===== src/rtl/ram_burst_wr.sv =====
// ram_burst_wr
// ------------
// 64 x 4 RAM that loads itself from a valid/ready stream. Each burst writes
// words at consecutive addresses. It has the same combinational read port as
// the 64x4 ROM, so downstream logic can read a table that was loaded at run
// time.
//
// Ports
//   clk        rising-edge clock for all state
//   rst        synchronous, active-high reset (FSM and pointers only)
//   start      burst request, sampled only while idle
//   base_addr  first write address, latched with start
//   len        burst length in words (0..2*DEPTH-1), saturated to DEPTH
//   din        write data
//   din_valid  din is valid this cycle
//   din_ready  block accepts din this cycle (WRITE state)
//   busy       burst in progress (WRITE or DONE)
//   done       one-cycle completion pulse
//   en         read enable
//   addr       read address
//   dout       en ? mem[addr] : 0, combinational, no write bypass
module ram_burst_wr #(
  parameter int ADDR_W = 6,
  parameter int DATA_W = 4,
  parameter int DEPTH  = 64
) (
  input  logic              clk,
  input  logic              rst,
  input  logic              start,
  input  logic [ADDR_W-1:0] base_addr,
  input  logic [ADDR_W:0]   len,
  input  logic [DATA_W-1:0] din,
  input  logic              din_valid,
  output logic              din_ready,
  output logic              busy,
  output logic              done,
  input  logic              en,
  input  logic [ADDR_W-1:0] addr,
  output logic [DATA_W-1:0] dout
);

  typedef enum logic [1:0] {
    IDLE  = 2'd0,
    WRITE = 2'd1,
    DONE  = 2'd2
  } state_t;

  localparam logic [ADDR_W:0] DEPTH_LEN = (ADDR_W + 1)'(DEPTH);
  localparam logic [ADDR_W:0] ONE_LEN   = (ADDR_W + 1)'(1);

  state_t            state_q, state_d;
  logic [ADDR_W-1:0] ptr_q, ptr_d;
  logic [ADDR_W:0]   remaining_q, remaining_d;
  logic [ADDR_W:0]   len_sat;
  logic              wr_en;

  // Storage has no reset: a table loaded before a reset must survive it.
  logic [DATA_W-1:0] mem_q [DEPTH];

  // A burst can never cover more than the whole array.
  assign len_sat = (len > DEPTH_LEN) ? DEPTH_LEN : len;

  always_comb begin
    state_d     = state_q;
    ptr_d       = ptr_q;
    remaining_d = remaining_q;
    busy        = 1'b0;
    din_ready   = 1'b0;
    done        = 1'b0;
    wr_en       = 1'b0;

    unique case (state_q)
      IDLE: begin
        if (start) begin
          ptr_d       = base_addr;
          remaining_d = len_sat;
          // A zero-length burst still reports completion, without writing.
          state_d     = (len_sat == '0) ? DONE : WRITE;
        end
      end

      WRITE: begin
        busy      = 1'b1;
        din_ready = 1'b1;
        if (din_valid) begin
          wr_en       = 1'b1;
          ptr_d       = ptr_q + 1'b1;        // natural wrap 63 -> 0
          remaining_d = remaining_q - 1'b1;  // WRITE is only entered with remaining > 0
          if (remaining_q == ONE_LEN) begin
            state_d = DONE;
          end
        end
      end

      DONE: begin
        busy    = 1'b1;
        done    = 1'b1;
        state_d = IDLE;
      end

      default: begin
        state_d = IDLE;
      end
    endcase
  end

  always_ff @(posedge clk) begin
    if (rst) begin
      state_q     <= IDLE;
      ptr_q       <= '0;
      remaining_q <= '0;
    end else begin
      state_q     <= state_d;
      ptr_q       <= ptr_d;
      remaining_q <= remaining_d;
    end
  end

  // A handshake that coincides with a reset edge is dropped.
  always_ff @(posedge clk) begin
    if (!rst && wr_en) begin
      mem_q[ptr_q] <= din;
    end
  end

  // Asynchronous read. A write shows up only after its edge.
  assign dout = en ? mem_q[addr] : '0;

endmodule


===== config.mk =====
export PLATFORM = asap7
export DESIGN_NAME = ram_burst_wr
export DESIGN_NICKNAME = d
export VERILOG_FILES = /design/src/rtl/ram_burst_wr.sv
export SDC_FILE = /design/constraint.sdc
export NUM_CORES = 1
export LEC_CHECK = 0
export ABC_AREA = 0
export ABC_CLOCK_PERIOD_IN_PS = 615
export BUFFER_PORTS_ARGS = -buffer_cell BUFx4_ASAP7_75t_R
export CORE_MARGIN = 1
export CORE_UTILIZATION = 60
export CORNER = WC
export DETAILED_ROUTE_END_ITERATION = 16
export GPL_TIMING_DRIVEN = 0
export PLACE_DENSITY = 0.79
export SYNTH_ARGS = -nofsm -noshare
export SYNTH_HDL_FRONTEND = slang
export SYNTH_SLANG_ARGS = --single-unit

===== constraint.sdc =====
# times in ps, capacitances in fF
create_clock -name clk -period 615 [get_ports clk]
set_clock_uncertainty 15 [all_clocks]
set_input_delay 30.75 -clock clk [delete_from_list [all_inputs] [get_ports clk]]
set_output_delay 30.75 -clock clk [all_outputs]
set_load 5 [all_outputs]

==> results.md, run 1 <==
* Critical R2R Launch: state_q[0]
* Multi-input logic area at 97.9 sq um
* Startpoint types: register
* Max clock buf depth at 3
* Antenna viol nets, final at 0
* Post-CTS setup buffer count at 0
* Fin cells at 1776
* Worst slew pin tran at 141 ps
* Slowest stage delay, CP at 90 ps
* Clock-pin slew on the worst setup and hold paths at 24 ps
* Status: finished clean
* Routed WL per cell at 2.74 microns
* Die Y at 19.9 microns
* Final setup fails at 0
* Yosys cell types at 34
* DR vias/cell at 8.10
* Clk sinks at 271
* Nets at 1649
* Fin. max-slew vios at 0
* Initial DRC count at 413
* Final hold violation count at 0
* Clk Latency, worst-skew pair at 137 ps
* Remaining DRCs at 0
* Pin count of the biggest net entering global routing at 12
* Core area at 313 sq um
* Largest area contributor in the netlist: DFFHQNx1
* Detailed placement HPWL at 3.32 mm
* Async set or reset register ratio after synthesis at 0%
* Hold depth at 5
* Setup CP Type: register to output port
* GRT Residual Overflow at 0
* Ys Warns at 1
* Io pins at 35
* # fillers at 1651
* Yosys reg bits at 271
* GPL Wtd Cong at 0.628
* Net Count, Synth at 1536
* Total Routing Usage GR at 14.8%
* Hold Crit Start: len[1]
* Area growth from synthesis to layout at 9.90%
* RSZ-0062 raised after global routing: false
* Most used cell, CP: OA211x2
* Count leader, synth: DFFHQNx1
* Resize count post-CTS at 0
* Critical Path Fanout Max at 2
* Core Rows at 65
* Reg area at 79.0 sq um
* Max cap viols at 0
* Post-Route WL at 4.86 mm
* Final Util at 67.4%
* Seq/Total Area, Yosys at 41.2%
* Final Critical Period at 594 ps
* Main synth FF type: DFFHQNx1
* CP max-delay cell: DFFHQNx1
* Synth Instances at 1508
* Syn_area_per_cell at 0.127 sq um
* Die W at 19.9 microns
* Max-slew headroom at 55.8%
* TritonCTS clock tree: done
* Reg-to-reg setup timing slack at 116 ps
* Via count at 14400
* Final Power at 1.21 mW
* Die ar. at 395 sq um
* CTS buffer count at 35
* Peak supply drop at 0.00194 V
* Ant. Diodes at 0
* Root Buffer: BUFx4
* Synth area leaders: DFFHQNx1 (41%), AO21x1 (12%), NOR2x1 (9.1%), NAND2x1 (9.1%), OA211x2 (5.2%)
* Final cycle utilization of the critical path at 96.6%
* First-pass DRT Iterations at 5
* Power Density at 5750 nW/um^2
* H-tree depth at 2
* Effective utilization at floorplan at 61.3%
* Hold WC Path Type: input pin to register
* Vias in the first global route at 12600
* WHS Endpoint: remaining_q[1]
* TNS Setup at 0 ps
* Port bufs at 27
* R2R cell count at 8
* Share of layout cells above drive strength 1 at 28.6%
* Max Fclk at 1.68 GHz
* Synth Cell Area at 192 sq um
* Synth top area share at 41.2%
* P_leak at 2680 nW
* Global-route wire length before repair at 7.12 mm
* Critical path cell sequence: NAND2x1, OA211x2, OR5x1, OA211x2, AO22x2, BUFx4
* Cells after DPL at 1665
* Crit path DAT at 548 ps
* Reg2reg end: mem_q[1][3]
* Crit. End Element: output port
* CP required at 569 ps
* Most frequent cells after synthesis: DFFHQNx1 (271), AO21x1 (259), NOR2x1 (200)
==> worst max-delay path, delay by kind of cell, from the launching register on <==
family          cells  cell delay, ps
compound gates      3             165
flops               1              90
buf+inv             1              49
simple gates        2             104
==> layout by cell type, fill, tap and decap left out, drive strengths merged, types with 4 or more instances in the layout <==
master / n
DFFHQN: 271
AO21: 259
BUF: 243
NOR2: 200
NAND2: 199
INV: 117
OA211: 86
AND2: 63
AND3: 51
OA21: 41
OR4: 25
AO33: 20
AND4: 10
AOI21: 10
OR5: 8
OR3: 7
AO32: 6
AO221: 6
AO22: 6
OR2: 5
OAI21: 4
==> where the power goes <==
group / internal [mW] / total (mW) / leakage, nW / switching [mW]
registers: 0.523 / 0.567 / 854 / 0.0432
logic: 0.146 / 0.290 / 1670 / 0.142
clock network: 0.203 / 0.354 / 159 / 0.151
total: 0.872 / 1.21 / 2680 / 0.336
==> metal layers <==
metal | global-route usage (%) | vias up | wire, microns
M1 | - | 5339 | -
M2 | 33.2 | 7749 | 1660
M3 | 31.2 | 1162 | 2380
M4 | 4.35 | 126 | 671
M5 | 3.00 | 4 | 142
M6 | 0 | 0 | 5
M7 | 0 | - | 0
==> kinds of logic after synthesis <==
kind of cell	Yosys count	share of synthesized area, %
flops	271	41.2
buf+inv	222	7.72
simple gates	572	27.8
compound gates	443	23.3
==> state kept, by name (all words and copies together) (netlist names) <==
signal and cells:
mem_q 256, state_q 2, remaining_q 7, ptr_q 6
==> worst max-delay path by stage <==
stage,start,to,slack (ps)
detailed placement,addr[2],dout[1],85
global placement,addr[2],dout[1],85
global route,mem_q[39][1],dout[1],4
floorplan,state_q[0],mem_q[1][0],174
CTS,mem_q[32][1],dout[1],15
finish,mem_q[39][1],dout[1],21
==> per-stage QoR <==
stage	hold slack, ps	setup slack, ps	cell area, sq um
after global routing	0.159	3.66	211
after floorplan	40.5	174	192
after global placement	46.3	84.6	198
final	6.14	21.1	211
after detailed placement	47.3	85.1	198
after CTS	1.81	14.8	211
==> cell type report <==
class / count / area share [%]
plain buffers: 108 / 4.60
clock buffers: 59 / 4.10
clock inverters: 3 / 0.104
inverters: 114 / 2.43
multi-input cells: 1015 / 46.5
flip-flops and latches: 271 / 37.5
well taps: 130 / 1.80
repair buffers: 76 / 3.00
==> repair_timing <==
item / 4_1_cts / 5_1_grt
hold buffers: 48 / 1
setup endpoints to repair: 0 / 1
hold endpoints to repair: 143 / 1
No activity file was read; power rests on OpenSTA's default activity.
==> inputs of run 2 (changes only) <==
--- a/config.mk
+++ b/config.mk
@@ -6,14 +6,13 @@
 export NUM_CORES = 1
 export LEC_CHECK = 0
 export ABC_AREA = 0
-export ABC_CLOCK_PERIOD_IN_PS = 615
+export ABC_CLOCK_PERIOD_IN_PS = 639
 export BUFFER_PORTS_ARGS = -buffer_cell BUFx4_ASAP7_75t_R
 export CORE_MARGIN = 1
-export CORE_UTILIZATION = 60
+export CORE_UTILIZATION = 45
 export CORNER = WC
 export DETAILED_ROUTE_END_ITERATION = 16
 export GPL_TIMING_DRIVEN = 0
-export PLACE_DENSITY = 0.79
 export SYNTH_ARGS = -nofsm -noshare
 export SYNTH_HDL_FRONTEND = slang
 export SYNTH_SLANG_ARGS = --single-unit
==> constraint.sdc (replaced) <==
# times in ps, capacitances in fF
create_clock -name clk -period 639 [get_ports clk]
set_clock_uncertainty 15 [all_clocks]
set_input_delay 31.95 -clock clk [delete_from_list [all_inputs] [get_ports clk]]
set_output_delay 31.95 -clock clk [all_outputs]
set_load 5 [all_outputs]
==> results.md, run 2 (synthesized netlist as in run 1, its figures left out) <==
* Pin count of the biggest net entering global routing at 11
* Die W at 22.6 microns
* P_leak at 2690 nW
* Hold-fix buffers, CTS at 60
* Largest regs: mem_q (256), remaining_q (7), ptr_q (6)
* Antenna viol nets, final at 0
* Remaining DRCs at 0
* Total Routing Usage GR at 12.3%
* Clk Latency, worst-skew pair at 145 ps
* Status: finished clean
* Global-route wire length before repair at 7.49 mm
* RSZ-0062 raised after global routing: false
* CP max-delay cell: DFFHQNx1
* Setup CP Type: register to output port
* Final Critical Period at 605 ps
* Largest Register: mem_q
* Critical path cell sequence: NAND2x1, AO33x2, OR5x1, OA211x2, AO22x2, BUFx4
* Max FFs per register at 256
* Clk sinks at 271
* Power Density at 5500 nW/um^2
* Post-CTS setup buffer count at 0
* Final setup fails at 0
* Max clock buf depth at 3
* Root Buffer: BUFx4
* Effective utilization at floorplan at 45.4%
* Die ar. at 512 sq um
* Io pins at 35
* Initial DRC count at 374
* Hold WC Path Type: input pin to register
* GRT Residual Overflow at 0
* Worst slew pin tran at 142 ps
* Max cap viols at 0
* Post-Route WL at 5.29 mm
* TritonCTS clock tree: done
* Crit path DAT at 558 ps
* Area growth from synthesis to layout at 10.6%
* Resize count post-CTS at 0
* Max Fclk at 1.65 GHz
* Nets at 1662
* Core area at 422 sq um
* Startpoint types: register
* Final hold violation count at 0
* Commonest non-fill, non-tap cell in the layout: DFFHQNx1
* DR vias/cell at 7.82
* Core Rows at 76
* Fin. max-slew vios at 0
* Max-slew headroom at 55.7%
* Port bufs at 27
* Vias in the first global route at 12200
* Ant. Diodes at 0
* CP required at 592 ps
* Fin cells at 1812
* Routed WL per cell at 2.92 microns
* Most frequent cells in the layout: DFFHQNx1 (271), AO21x1 (259), NOR2x1 (200)
* Via count at 14200
* TNS Setup at 0 ps
* Peak supply drop at 0.00176 V
* First-pass DRT Iterations at 4
* CTS buffer count at 36
* Cells after DPL at 1687
* Crit. End Element: output port
* Clock-pin slew on the worst setup and hold paths at 22 ps
* Slowest stage delay, CP at 89 ps
* Final cycle utilization of the critical path at 94.7%
* Critical Path Fanout Max at 2
* Share of layout cells above drive strength 1 at 29.2%
* Die Y at 22.6 microns
* GPL Wtd Cong at 0.627
* Detailed placement HPWL at 3.54 mm
* H-tree depth at 2
## run 2: worst paths after layout
| path | slack [ps] | cells after the start | to | from |
|---|---|---|---|---|
| max reg2reg | 141 | 8 | mem_q[1][2] | state_q[0] |
| min | 11 | 4 | mem_q[62][1] | din[1] |
| max | 34 | 6 | dout[1] | mem_q[32][1] |
| min reg2reg | 67 | 1 | mem_q[37][2] | mem_q[37][2] |
## run 2: layer usage
layer  global-route usage, %  up-vias  routed length, microns
M6                         0        0                       0
M5                      2.89        0                     137
M4                      4.59       96                     616
M1                         -     5366                       -
M7                         0        -                       0
M3                      23.9      873                    2440
M2                      29.0     7831                    2100
## run 2: through the flow
stage | hold WS [ps] | util (%) | total power [mW] | instance area (sq um) | worst slack [ps]
2_1_floorplan | 41.7 | - | 0.781 | 192 | 198
3_3_place_gp | 49.9 | 47.1 | 0.826 | 199 | 91.3
3_5_place_dp | 50.9 | 47.1 | 0.826 | 199 | 93.6
4_1_cts | 3.29 | 50.2 | 1.17 | 212 | 30.9
5_1_grt | 1.66 | 50.2 | 1.20 | 212 | 11.8
6_report | 11.2 | 50.2 | 1.17 | 212 | 33.8
## run 2: final cells by class
type                    instances  area [sq um]
fillers                      2219           210
multi-input cells            1015          97.9
flip-flops and latches        271          79.0
plain buffers                 108          9.68
clock buffers                  62          8.63
repair buffers                 88          7.20
inverters                     114          5.12
well taps                     152          4.43
clock inverters                 2         0.146
## run 2: where the power goes
group | switching, mW | total, mW | internal [mW]
Clock | 0.147 | 0.338 | 0.191
Sequential | 0.0411 | 0.545 | 0.503
Combinational | 0.138 | 0.283 | 0.143
Total | 0.326 | 1.17 | 0.837
## run 2: worst max-delay path: cells and delay by family (launching register included)
kind / cells / cell delay (ps)
AO/OA/AOI/OAI: 3 / 168
AND/OR/NAND/NOR: 2 / 105
buffers and inverters: 1 / 49
flip-flops: 1 / 89
==> inputs of run 3 (changes only) <==
--- a/config.mk
+++ b/config.mk
@@ -13,6 +13,8 @@
 export CORNER = WC
 export DETAILED_ROUTE_END_ITERATION = 16
 export GPL_TIMING_DRIVEN = 0
+export PLACE_DENSITY_LB_ADDON = 0.1
+export SLEW_MARGIN = 30
 export SYNTH_ARGS = -nofsm -noshare
 export SYNTH_HDL_FRONTEND = slang
 export SYNTH_SLANG_ARGS = --single-unit
==> results.md, run 3 (synthesized netlist as in run 1, its figures left out) <==
* Max Fclk at 1.65 GHz
* Detailed placement HPWL at 3.63 mm
* CTS buffer count at 36
* TNS Setup at 0 ps
* Startpoint types: register
* Max-slew headroom at 55.3%
* Effective utilization at floorplan at 45.4%
* Largest regs: mem_q (256), remaining_q (7), ptr_q (6)
* Commonest non-fill, non-tap cell in the layout: DFFHQNx1
* Share of layout cells above drive strength 1 at 29.2%
* Die Y at 22.6 microns
* P_leak at 2690 nW
* Most frequent cells in the layout: DFFHQNx1 (271), AO21x1 (259), NOR2x1 (200)
* Status: finished clean
* Largest Register: mem_q
* Crit path DAT at 558 ps
* Cells after DPL at 1687
* Clk sinks at 271
* DR vias/cell at 7.92
* Via count at 14400
* Ant. Diodes at 0
* Reg2reg end: mem_q[1][3]
* R2R cell count at 8
* Global-route wire length before repair at 7.66 mm
* WHS Endpoint: mem_q[2][1]
* Critical Path Fanout Max at 2
* Worst slew pin tran at 143 ps
* RSZ-0062 raised after global routing: false
* Final hold violation count at 0
* Final cycle utilization of the critical path at 94.7%
* Remaining DRCs at 0
* Final Power at 1.16 mW
* Final setup fails at 0
* Hold Crit Start: din[1]
* Port bufs at 27
* Setup CP Type: register to output port
* Nets at 1663
* Power Density at 5490 nW/um^2
* Peak supply drop at 0.00205 V
* Final Util at 50.2%
* Total Routing Usage GR at 12.6%
* CP required at 592 ps
* Crit. End Element: output port
* Fin. max-slew vios at 0
* Vias in the first global route at 12400
* Clock-pin slew on the worst setup and hold paths at 24 ps
* Fin cells at 1812
* Antenna viol nets, final at 0
* Critical R2R Launch: state_q[0]
* GRT Residual Overflow at 0
* Hold depth at 4
* Max FFs per register at 256
* TritonCTS clock tree: done
* Final Critical Period at 605 ps
* H-tree depth at 2
* Clk Latency, worst-skew pair at 146 ps
* Io pins at 35
* Post-CTS setup buffer count at 0
* Routed WL per cell at 2.96 microns
* Die ar. at 512 sq um
* Core area at 422 sq um
* First-pass DRT Iterations at 5
* Hold WC Path Type: input pin to register
* Pin count of the biggest net entering global routing at 11
* Max cap viols at 0
* Root Buffer: BUFx4
* # fillers at 2249
* Core Rows at 76
* Max clock buf depth at 3
* Initial DRC count at 399
* GPL Wtd Cong at 0.620
* Area growth from synthesis to layout at 10.6%
* Reg-to-reg setup timing slack at 139 ps
* Post-Route WL at 5.37 mm
* Die W at 22.6 microns
[run 3: power breakdown]
part	switching, mW	internal [mW]
registers	0.0409	0.503
clock network	0.146	0.187
logic	0.141	0.143
[run 3: layer usage]
metal  global-route usage (%)  part of all wire, %  vias up  wire length (microns)
M7                          0                    0        -                      0
M6                          0                0.056        0                      3
M5                       3.09                  2.9        2                    154
M4                       3.28                   10      111                    539
M3                       24.2                   45      859                   2440
M2                       30.9                   42     8013                   2230
M1                          -                    -     5367                      -
[run 3: critical path, cell delays in order, from the launching register on]
cell and delay [ps]:
DFFHQNx1 89, NAND2x1 18, OA211x2 60, OR5x1 87, OA211x2 63, AO22x2 45
BUFx4 49
[run 3: how the worst max path moves through the flow]
stage / endpoint / start / cells past startpoint
final: dout[2] / mem_q[35][2] / 6
after global routing: dout[1] / mem_q[32][1] / 6
after CTS: dout[1] / mem_q[32][1] / 6
after detailed placement: dout[3] / addr[2] / 9
after global placement: dout[3] / addr[2] / 9
after floorplan: mem_q[1][0] / state_q[0] / 8
[run 3: final cells by class]
cell class | instances | area, sq um | share of cell area, %
timing repair buffer | 89 | 7.28 | 3.43
multi-input combinational | 1015 | 97.9 | 46.2
clock inverter | 3 | 0.219 | 0.103
tap | 152 | 4.43 | 2.09
clock buffer | 60 | 8.40 | 3.96
buffer | 108 | 9.68 | 4.57
inverter | 114 | 5.12 | 2.41
sequential | 271 | 79.0 | 37.3
[run 3: stage by stage]
stage / hold WS (ps) / setup WS [ps] / area, sq um
2_1_floorplan: 41.7 / 198 / 192
3_3_place_gp: 49.1 / 103 / 199
3_5_place_dp: 49.2 / 104 / 199
4_1_cts: 4.07 / 33.6 / 212
5_1_grt: 0.355 / 13.0 / 212
6_report: 10.6 / 33.9 / 212
[run 3: what timing repair did]
| item | in CTS | in global routing |
|---|---|---|
| gates resized for setup | 0 | 0 |
| hold endpoints to repair | 244 | 1 |
| hold buffers | 61 | 1 |
